$ cat config.mk
export PLATFORM = ihp-sg13g2
export DESIGN_NAME = ram_access_master
export DESIGN_NICKNAME = d
export VERILOG_FILES = /design/src/rtl/ram_if_pkg.sv /design/src/rtl/ram_watchdog.sv /design/src/rtl/ram_access_master.sv
export SDC_FILE = /design/constraint.sdc
export NUM_CORES = 1
export LEC_CHECK = 0
export BUFFER_PORTS_ARGS = -buffer_cell sg13g2_buf_4
export CAP_MARGIN = 20
export CORE_AREA = 20 20 179 119
export DETAILED_ROUTE_END_ITERATION = 10
export DIE_AREA = 0 0 199 139
export GPL_TIMING_DRIVEN = 1
export PLACE_DENSITY = 0.81
export RECOVER_POWER = 100
export SLEW_MARGIN = 15
export SYNTH_ARGS = -nofsm -noshare
export SYNTH_HDL_FRONTEND = slang
export SYNTH_HIERARCHICAL = 1
export SYNTH_SLANG_ARGS = --single-unit
$ cat constraint.sdc
create_clock -name clk -period 1.2 [get_ports clk]
set_input_delay 0.12 -clock clk [delete_from_list [all_inputs] [get_ports clk]]
set_output_delay 0.12 -clock clk [all_outputs]
set_load 0.005 [all_outputs]
$ cat src/rtl/ram_if_pkg.sv
// Shared types and default sizing for the single-port RAM initiator.
// Command direction encoding matches the RAM wr_rd pin.
package ram_if_pkg;

    localparam int          DEF_ADDR_WIDTH = 5;
    localparam int          DEF_DATA_WIDTH = 32;
    localparam int unsigned DEF_MEM_DEPTH  = 32;
    localparam int          DEF_TIMEOUT    = 16;

    localparam logic WR = 1'b1;
    localparam logic RD = 1'b0;

    typedef enum logic [1:0] {
        IDLE   = 2'd0,
        ACCESS = 2'd1,
        RESP   = 2'd2
    } state_t;

endpackage

$ cat src/rtl/ram_watchdog.sv
// Wait-cycle counter for an outstanding RAM access.
// o_tc flags the final allowed cycle (count == TIMEOUT-1).
module ram_watchdog #(
    parameter int TIMEOUT = 16
) (
    input  logic clk,
    input  logic rstn,
    input  logic i_clear,
    input  logic i_enable,
    output logic o_tc
);

    localparam int CW = $clog2(TIMEOUT);

    logic [CW-1:0] r_cnt;

    always_ff @(posedge clk or negedge rstn) begin
        if (!rstn) begin
            r_cnt <= '0;
        end else if (i_clear) begin
            r_cnt <= '0;
        end else if (i_enable) begin
            r_cnt <= r_cnt + 1'b1;
        end
    end

    assign o_tc = (r_cnt == CW'(TIMEOUT - 1));

endmodule

$ cat src/rtl/ram_access_master.sv
// Single-transaction initiator: command port -> single-port RAM -> response port.
// Illegal addresses are answered with an error without touching the RAM.
module ram_access_master
    import ram_if_pkg::*;
#(
    parameter int          ADDR_WIDTH = DEF_ADDR_WIDTH,
    parameter int          DATA_WIDTH = DEF_DATA_WIDTH,
    parameter int unsigned MEM_DEPTH  = DEF_MEM_DEPTH,
    parameter int          TIMEOUT    = DEF_TIMEOUT
) (
    input  logic                  clk,
    input  logic                  rstn,
    input  logic                  cmd_valid,
    output logic                  cmd_ready,
    input  logic                  cmd_wr_rd,
    input  logic [ADDR_WIDTH-1:0] cmd_addr,
    input  logic [DATA_WIDTH-1:0] cmd_wdata,
    output logic                  rsp_valid,
    input  logic                  rsp_ready,
    output logic                  rsp_wr_rd,
    output logic [DATA_WIDTH-1:0] rsp_rdata,
    output logic                  rsp_error,
    output logic                  rsp_timeout,
    output logic                  en,
    output logic                  valid,
    output logic                  wr_rd,
    output logic [ADDR_WIDTH-1:0] addr,
    output logic [DATA_WIDTH-1:0] din,
    input  logic [DATA_WIDTH-1:0] dout,
    input  logic                  ready,
    input  logic                  error,
    output logic                  busy,
    output logic [15:0]           txn_count
);

    state_t                r_state;
    logic                  r_cmd_ready;
    logic                  r_rsp_valid;
    logic                  r_rsp_wr_rd;
    logic [DATA_WIDTH-1:0] r_rsp_rdata;
    logic                  r_rsp_error;
    logic                  r_rsp_timeout;
    logic                  r_en;
    logic                  r_wr_rd;
    logic [ADDR_WIDTH-1:0] r_addr;
    logic [DATA_WIDTH-1:0] r_din;
    logic                  r_busy;
    logic [15:0]           r_txn_count;

    logic w_accept;
    logic w_legal;
    logic w_tc;

    assign w_accept = cmd_valid && r_cmd_ready;
    assign w_legal  = (32'(cmd_addr) < MEM_DEPTH);

    ram_watchdog #(
        .TIMEOUT (TIMEOUT)
    ) u_wd (
        .clk      (clk),
        .rstn     (rstn),
        .i_clear  (r_state != ACCESS),
        .i_enable (r_state == ACCESS),
        .o_tc     (w_tc)
    );

    always_ff @(posedge clk or negedge rstn) begin
        if (!rstn) begin
            r_state       <= IDLE;
            r_cmd_ready   <= 1'b0;
            r_rsp_valid   <= 1'b0;
            r_rsp_wr_rd   <= 1'b0;
            r_rsp_rdata   <= '0;
            r_rsp_error   <= 1'b0;
            r_rsp_timeout <= 1'b0;
            r_en          <= 1'b0;
            r_wr_rd       <= 1'b0;
            r_addr        <= '0;
            r_din         <= '0;
            r_busy        <= 1'b0;
            r_txn_count   <= '0;
        end else begin
            unique case (r_state)
                IDLE: begin
                    if (w_accept) begin
                        r_cmd_ready <= 1'b0;
                        r_busy      <= 1'b1;
                        r_rsp_wr_rd <= cmd_wr_rd;
                        if (w_legal) begin
                            r_en    <= 1'b1;
                            r_wr_rd <= cmd_wr_rd;
                            r_addr  <= cmd_addr;
                            r_din   <= (cmd_wr_rd == WR) ? cmd_wdata : '0;
                            r_state <= ACCESS;
                        end else begin
                            r_rsp_valid <= 1'b1;
                            r_rsp_error <= 1'b1;
                            r_rsp_rdata <= '0;
                            r_state     <= RESP;
                        end
                    end else begin
                        r_cmd_ready <= 1'b1;
                    end
                end
                ACCESS: begin
                    // ready has priority over the watchdog on the same edge
                    if (ready || w_tc) begin
                        r_en          <= 1'b0;
                        r_wr_rd       <= 1'b0;
                        r_addr        <= '0;
                        r_din         <= '0;
                        r_rsp_valid   <= 1'b1;
                        r_rsp_error   <= ready ? error : 1'b1;
                        r_rsp_timeout <= !ready;
                        r_rsp_rdata   <= (ready && !error && r_wr_rd == RD)
                                         ? dout : '0;
                        r_state       <= RESP;
                    end
                end
                RESP: begin
                    if (rsp_ready) begin
                        r_rsp_valid   <= 1'b0;
                        r_rsp_wr_rd   <= 1'b0;
                        r_rsp_rdata   <= '0;
                        r_rsp_error   <= 1'b0;
                        r_rsp_timeout <= 1'b0;
                        r_txn_count   <= r_txn_count + 16'd1;
                        r_cmd_ready   <= 1'b1;
                        r_busy        <= 1'b0;
                        r_state       <= IDLE;
                    end
                end
                default: r_state <= IDLE;
            endcase
        end
    end

    assign cmd_ready   = r_cmd_ready;
    assign rsp_valid   = r_rsp_valid;
    assign rsp_wr_rd   = r_rsp_wr_rd;
    assign rsp_rdata   = r_rsp_rdata;
    assign rsp_error   = r_rsp_error;
    assign rsp_timeout = r_rsp_timeout;
    assign en          = r_en;
    assign valid       = r_en;
    assign wr_rd       = r_wr_rd;
    assign addr        = r_addr;
    assign din         = r_din;
    assign busy        = r_busy;
    assign txn_count   = r_txn_count;

endmodule

==> results, run 1 <==
- The total overflow left after global routing is 0.
- The area enclosed by the die boundary is 27700 um^2.
- The worst slew margin relative to its limit is 90.7%.
- Using the TritonRoute via totals, the vias-per-cell ratio works out to 5.33.
- The number of sinks on the clock net is 99.
- The endpoint of the lowest-slack register-to-register path is din[26]$_DFFE_PN0P_.
- The number of global-route vias before repair was 3935.
- The portion of total power attributed to combinational logic is 23.9%.
- The clock group share of total power is 23.5%.
- The Metal4 wirelength from detailed routing is 389 um.
- By area the synthesized netlist is led by dfrbpq_1 (65%), o21ai_1 (8.3%), nand2_1 (7.3%).
- The share of the core filled with cells in the final layout is 79.1%.
- The placer's final routability congestion estimate is 0.570.
- The data arrival time at the worst-slack endpoint is 1300 ps.
- The critical path class is reg2reg.
- Setup repair after global routing left no endpoint under its margin.
- TritonCTS built the clock tree.
- The post-route standard cell area excluding fillers is 11800 um^2.
- The sum of routed wire length over all layers is 19400 um.
- In the final layout, the share of cells above drive strength 1 is 15.6%.
- The detailed router's first-iteration violation count is 204.
- The number of nets with antenna violations after routing is 0.
- On the final layout, the worst clock skew is 3.22 ps.
- For flop-to-flop paths, the worst setup slack is 70 ps.
- Counting flops and latches in the post-synthesis netlist gives 99.
- The internal portion of the total power is 10.0 mW.
- In this run the cell area measured after placement is 10100 um^2.
- The total vias in the final route is 3693.
- The commonest cells after synthesis are dfrbpq_1 (99), nand2_1 (75), inv_1 (68), o21ai_1 (68), xnor2_1 (14).
- Across the VDD grid, the largest voltage drop is 0.00981 V.
- The worst path uses 94.1% of the clock period.
- The cell area after synthesis is 7430 um^2.
- The core region is 15000 um^2.
- The worst hold path belongs to the class in2reg.
- In this run switching power makes up 22.1% of total power.
- The count of final setup violators is 0.
- The hold violation total from the final report is 0.
- The number of warnings issued by yosys is 4.
- Of the total power, registers draw 52.6%.
- For this run, the leading register cell type out of synthesis is dfrbpq_1.
- The later pin in the worst-skew pair is clocked with a latency of 300 ps.
- The leakage dissipation is 314 nW.
- The number of buffers added on ports is 169.
- At the worst endpoint, the required time is 1370 ps.
- Entering global routing, the biggest net connects 17 pins.
- The tree is rooted in a buf_8.
- Across every metal layer, demand over resource in global routing totals 9.19%.
- The largest area contributor in the synthesized netlist is dfrbpq_1.
- The number of cells on the worst reg-to-reg path is 7.
- The max-fanout violation count is 1.
- The first detailed-routing pass ran for 4 iterations.
- 0 antenna diodes ended up in the layout.
- Buffers added to address setup during post-CTS repair amount to 0.
- The initial antenna violation count is 0.
- After the last flow step, the layout net total stands at 758.
- For this run, the register share of the synthesized area comes to 65.2%.
- The width of the die is 199 um.
- The area share of the leading cell type in the synthesized netlist is 65.2%.
- The synthesis-to-finish area growth is 59.2%.
- Across the run, the number of max-cap violations was 0.
- The count of unique library cells instantiated by Yosys is 27.
- The type of origin of the critical path is a register.
- At the pin with the least slew margin, the transition time is 234 ps.
- The storage element area is 4850 um^2.
- Dividing the detail-routed wire length by the instance count gives 27.9 um.
- For this design the top-level I/O count stands at 170.
- After detailed routing, the number of remaining DRC violations is 0.
- The instance count of the mapped netlist is 400.
- After detailed routing, the wire length on Metal2 is 10700 um.
- Once detailed placement completed, the half-perimeter wirelength came to 14300 um.
- The clock passes through at most 2 buffers.
- Derived from the worst setup path, the maximum achievable clock frequency is 886 MHz.
- Fill cells in the final layout number 531.
- The sum of Metal3 wire segment lengths after detailed routing is 8280 um.
- The total nets after synthesis is 476.
- The number of slew-limit violations in the final report is 0.
- The endpoint of the worst setup timing path is din[26]$_DFFE_PN0P_.
- The floorplan has 25 rows.
- By instance count, the leading cell after synthesis is dfrbpq_1.
- The run finished, with violations left.
- The final reports fail on max-fanout violations.
- The first global-routing pass estimated 28500 um of wire.
- The clock transition at the registers of the reported paths is 30 ps.
- In the final timing run, aggregate negative setup slack is 0 ps.
- The final critical delay including setup and external delays is 1130 ps.
- The highest metal layer with signal wires is Metal4.
- In this run, CTS created clock tree buffers numbering 17.
- In this run the worst path has a maximum fanout of 8.
- After synthesis, the mean cell area works out to 18.6 um^2.
- The vertical die dimension is 139 um.
- The number of H-tree levels is 4.
- The tapcell count is 0.
- The footprint of the multi-input gates is 2010 um^2.
- The worst register-to-register path begins at u_wd/r_cnt[0]$_DFFE_PN0P_.
- The analysis attributes to net switching a power of 2.85 mW.
- The launch point of the critical path is u_wd/r_cnt[0]$_DFFE_PN0P_.
- For this configuration, the core starts out at a cell density of 49.7%.
- The type of element capturing the critical path is a register.
- In this run the power density over the cells is 1090 nW/um^2.
- The number of cells on the worst hold path is 3.
==> layer usage <==
metal / up-vias / global-route usage [%]
Metal1: 1913 / -
Metal2: 1707 / 23.3
Metal3: 73 / 14.4
Metal4: 0 / 0
Metal5: - / 0
==> cell families (layout without fill, tap and decap cells) <==
logic type | after synthesis | in the layout | synth area share [%]
compound gates | 77 | 77 | 9.76
xor+xnor | 20 | 20 | 3.91
buf+inv | 85 | 378 | 7.76
flops | 99 | 99 | 65.2
simple gates | 119 | 119 | 13.3
==> layout make-up <==
class                           count  share of cell area, %
Clock buffer                       17                   6.33
Inverter                           68                   3.13
Multi-Input combinational cell    216                   17.0
Timing Repair Buffer              280                   32.0
Clock inverter                     13                  0.598
Sequential cell                    99                   41.0
==> critical path: stages (launching register included) <==
cell	delay, ps
dfrbpq_1	210
and4_1	90
or2_1	120
a22oi_1	140
buf_8	120
buf_1	160
nand2_1	100
o21ai_1	40
==> power by group through the flow <==
stage	Combinational, mW	Clock (mW)	Sequential [mW]
floorplan	1.00	0	6.77
global placement	3.07	0	6.86
global route	3.36	3.17	6.88
CTS	3.30	3.06	6.88
finish	3.09	3.02	6.78
detailed placement	3.17	0	6.90
==> metrics by stage <==
stage | setup WS, ps | hold slack (ps) | power (mW) | cells
after CTS | 32.9 | 3.09 | 13.2 | 693
after global placement | 114 | 274 | 9.94 | 605
after detailed placement | 36.9 | 280 | 10.1 | 605
after floorplan | 198 | 202 | 7.77 | 400
final | 71.1 | 9.99 | 12.9 | 693
after global routing | 6.55 | 3.00 | 13.4 | 693
==> layout by cell type (no fill, tap or decap) <==
cell type       n
xor2_1          6
or2_1           2
nand3b_1        1
and4_1          2
nand2b_1        1
and2_1          9
nor4_2          1
buf_4          74
buf_8           2
buf_1          46
and3_1          1
nor3_2          1
a21oi_1         1
buf_16         16
nand3_1         8
o21ai_1        68
nor2_1          9
and4_2          1
a21o_1          7
xnor2_1        14
dlygate4sd2_1  91
nand2_1        75
nand2b_2        1
nand4_1         5
inv_1          81
nand2_2         2
dfrbpq_1       99
a22oi_1         1
buf_2          10
dlygate4sd3_1  58
==> how the worst min path moves through the flow <==
stage	start	end	slack [ps]
final	cmd_wdata[25]	din[25]$_DFFE_PN0P_	10
after global routing	cmd_wdata[25]	din[25]$_DFFE_PN0P_	3
after CTS	cmd_wdata[11]	din[11]$_DFFE_PN0P_	3
after detailed placement	din[9]$_DFFE_PN0P_	din[9]$_DFFE_PN0P_	280
after global placement	txn_count[15]$_DFFE_PN0P_	txn_count[15]$_DFFE_PN0P_	270
after floorplan	ready	rsp_timeout$_DFFE_PN0P_	200
==> flip-flops by register name (all words and copies together), names as in the netlist, 2 cells and up <==
register,count
addr,5
din,32
r_state,2
rsp_rdata,32
txn_count,16
u_wd/r_cnt,4
==> timing repair <==
| action | in CTS | in global routing |
|---|---|---|
| hold endpoints to repair | 58 | 0 |
| hold buffers | 58 | 0 |
| gates resized for setup | 0 | 7 |
| setup endpoints to repair | 0 | 32 |
No activity file was read; power rests on OpenSTA's default activity.
==> inputs of run 2 (changes only) <==
Settings changed: SETUP_SLACK_MARGIN from default to 0.4.
==> run 2 against run 1 <==
Compared with the run above:
- the run still ends with max-fanout violations unresolved
- global-route usage grew 1.2 points
- die area is the same
- first-iteration DRC count grew 89%
- utilization grew 6.5 points
- critical path type unchanged
- critical endpoint is now u_wd/r_cnt[3]$_DFFE_PN0P_
- largest cell class unchanged
==> results, run 2 (synthesized netlist as in run 1, its figures left out) <==
- Run status: finished, violations left (unchanged).
- Failing checks: max-fanout violations (unchanged).
- The number of iterations in the first detailed-routing pass is 4 (unchanged).
- The number of max-cap violations was 0 (unchanged).
- The total net switching power is 3.32 mW (was 2.85 mW).
- The placer's final routability congestion estimate is 0.576 (was 0.570).
- The placeable core area is 15000 um^2 (unchanged).
- The Metal4 wirelength from detailed routing came to 1370 um (was 389 um).
- The ratio of final minimum period to clock period came to 94.6% (was 94.1%).
- The count of pins on the block boundary came to 170 (unchanged).
- The maximum number of pins on one net before global-route repair was 17 (unchanged).
- The maximum clock rate came to 881 MHz (was 886 MHz).
- The number of diodes added for antenna fixing came to 0 (unchanged).
- The site row count is 25 (unchanged).
- The largest clock skew in the final design is 6.56 ps (was 3.22 ps).
- The worst hold margin came to 15.9 ps (was 9.99 ps).
- The switching part of the total power is 23.7% (was 22.1%).
- The area enclosed by the die boundary was 27700 um^2 (unchanged).
- The number of buffers added on ports is 169 (unchanged).
- The total congestion overflow is 0 (unchanged).
- The number of H-tree levels is 4 (unchanged).
- The internal power summed over all cells is 10.7 mW (was 10.0 mW).
- The initial antenna violation count is 0 (unchanged).
- The initial cell density of the core is 49.7% (unchanged).
- The wire length per cell after detailed routing came to 33.1 um (was 27.9 um).
- The synthesis-to-finish area growth is 72.3% (was 59.2%).
- The sum of routed wire length over all layers is 23900 um (was 19400 um).
- The most common cell after layout, fill and taps aside is dfrbpq_1 (unchanged).
- The global-route wire length before repair is 31900 um (was 28500 um).
- Commonest cells after routing, fill and taps aside: dfrbpq_1 (94), buf_4 (86), inv_1 (80) (was dfrbpq_1 (99), dlygate4sd2_1 (91), inv_1 (81)).
- The footprint of the multi-input gates is 2200 um^2 (was 2010 um^2).
- The ratio of cells with drive above 1 in the final layout is 27.8% (was 15.6%).
- The detailed router's first-iteration violation count was 385 (was 204).
- The HPWL reported at the end of detailed placement is 14000 um (was 14300 um).
- The number of slew-limit violations in the final report came to 0 (unchanged).
- The number of remaining DRC errors is 0 (unchanged).
- The power per cell area was 1090 nW/um^2 (about the same).
- The total vias in the final route was 4100 (was 3693).
- The width of the die was 199 um (unchanged).
- Unrepaired setup endpoints after global routing: yes (was no).
- The clock latency of the later-clocked register in the worst-skew pair is 300 ps (about the same).
- The number of buffers created by CTS is 17 (unchanged).
- The leakage dissipation is 277 nW (was 314 nW).
- The slew at the pin closest to its max-slew limit came to 287 ps (was 234 ps).
- The class of the worst hold path is in2reg (unchanged).
- The sum of Metal3 wire segment lengths after detailed routing came to 9650 um (was 8280 um).
- The clock group share of total power is 22.0% (was 23.5%).
- The detail-routed via count per cell is 5.67 (was 5.33).
- The worst slew margin relative to its limit is 88.5% (was 90.7%).
- The count of final setup violators is 0 (unchanged).
- The number of nets with antenna violations after routing is 0 (unchanged).
- The hold violation total from the final report is 0 (unchanged).
- The maximum vdd ir drop is 0.0131 V (was 0.00981 V).
- The clock transition at the registers of the reported paths is 30 ps (about the same).
- The vertical die dimension came to 139 um (unchanged).
- The max-fanout violation count is 1 (unchanged).
- The final critical delay including setup and external delays came to 1140 ps (was 1130 ps).
- The number of global-route vias before repair came to 4150 (was 3935).
- The share of the core filled with cells in the final layout was 85.6% (was 79.1%).
- The portion of total power attributed to combinational logic is 28.9% (was 23.9%).
- The total negative slack was 0 ps (unchanged).
- The clock tree root buffer cell was buf_8 (unchanged).
- The CTS tree was built (unchanged).
- The data arrival time at the worst-slack endpoint came to 1300 ps (about the same).
- The maximum net fanout on the critical path came to 5 (was 8).
- The critical path class is reg2reg (unchanged).
- The storage element area is 4860 um^2 (was 4850 um^2).
- The aggregate global-route resource usage came to 10.4% (was 9.19%).
- The total routed wire length on the Metal2 layer was 12900 um (was 10700 um).
- The type of origin of the critical path was a register (unchanged).
- The count of filler cells inserted in the layout is 471 (was 531).
- The final layout net count is 786 (was 758).
- The fraction of power consumed by sequential logic is 49.0% (was 52.6%).
- The critical path required time is 1360 ps (was 1370 ps).
- The type of element capturing the critical path is a register (unchanged).
- The maximum clock path buffer count is 2 (unchanged).
- The number of sinks on the clock net was 99 (unchanged).
- The tapcell count was 0 (unchanged).
## run 2: cell count changes in the layout (fill, tap and decap cells not counted), sizes merged
cell	delta
buf	+48
dlygate4sd2	-18
## run 2: power by group through the flow
| stage | sequential (mW) | combinational (mW) | clock, mW |
|---|---|---|---|
| finish | 6.86 | 4.05 | 3.08 |
| global route | 6.94 | 4.34 | 3.24 |
| CTS | 6.91 | 4.10 | 3.08 |
| detailed placement | 6.95 | 3.32 | 0 |
| global placement | 6.91 | 3.24 | 0 |
| floorplan | 6.83 | 1.26 | 0 |
## run 2: area by class of cell
class / instances / area share, %
clock buffer: 19 / 5.96
clock inverter: 13 / 0.552
inverter: 68 / 2.99
multi-input combinational: 216 / 17.2
sequential: 99 / 37.9
timing repair buffer: 308 / 35.4
## run 2: stage by stage
step	area [um^2]	power (mW)	setup WS (ps)	cells
2_1_floorplan	7670	8.09	228	400
3_3_place_gp	10300	10.1	131	599
3_5_place_dp	10300	10.3	102	599
4_1_cts	12800	14.1	176	714
5_1_grt	12800	14.5	-1.57	723
6_report	12800	14.0	64.4	723
## run 2: critical path, cell delays in order, from the launching register on
cell and delay (ps):
dfrbpq_1 210, buf_1 100, nand2b_2 60, buf_1 130
inv_8 40, buf_2 100, nand4_1 130, xor2_1 150
nor2_1 100
## run 2: worst paths after layout
path / slack [ps] / to / cells past startpoint / start
worst max-delay path: 60 / u_wd/r_cnt[3]$_DFFE_PN0P_ / 8 / r_state[0]$_DFFE_PN0P_
worst min-delay path: 20 / din[15]$_DFFE_PN0P_ / 3 / cmd_wdata[15]
worst max register to register: 60 / u_wd/r_cnt[3]$_DFFE_PN0P_ / 8 / r_state[0]$_DFFE_PN0P_
worst min register to register: 270 / txn_count[15]$_DFFE_PN0P_ / 1 / txn_count[15]$_DFFE_PN0P_
max in group asynchronous: 480 / rsp_rdata[17]$_DFFE_PN0P_ / 3 / rstn
min in group asynchronous: 140 / din[4]$_DFFE_PN0P_ / 1 / rstn
## run 2: repair_timing
item | CTS | global route
pin swaps | 43 | 16
hold endpoints to repair | 58 | 0
resized for setup | 87 | 36
hold buffers | 58 | 0
setup buffers | 25 | 9
endpoints found under the setup margin | 96 | 105
## run 2: per-layer routing
layer / share of wire (%) / global-route usage (%) / vias up
Metal1: - / - / 1974
Metal2: 54 / 27.4 / 1971
Metal3: 40 / 15.5 / 152
Metal4: 5.7 / 0.161 / 3
Metal5: 0.13 / 0 / -
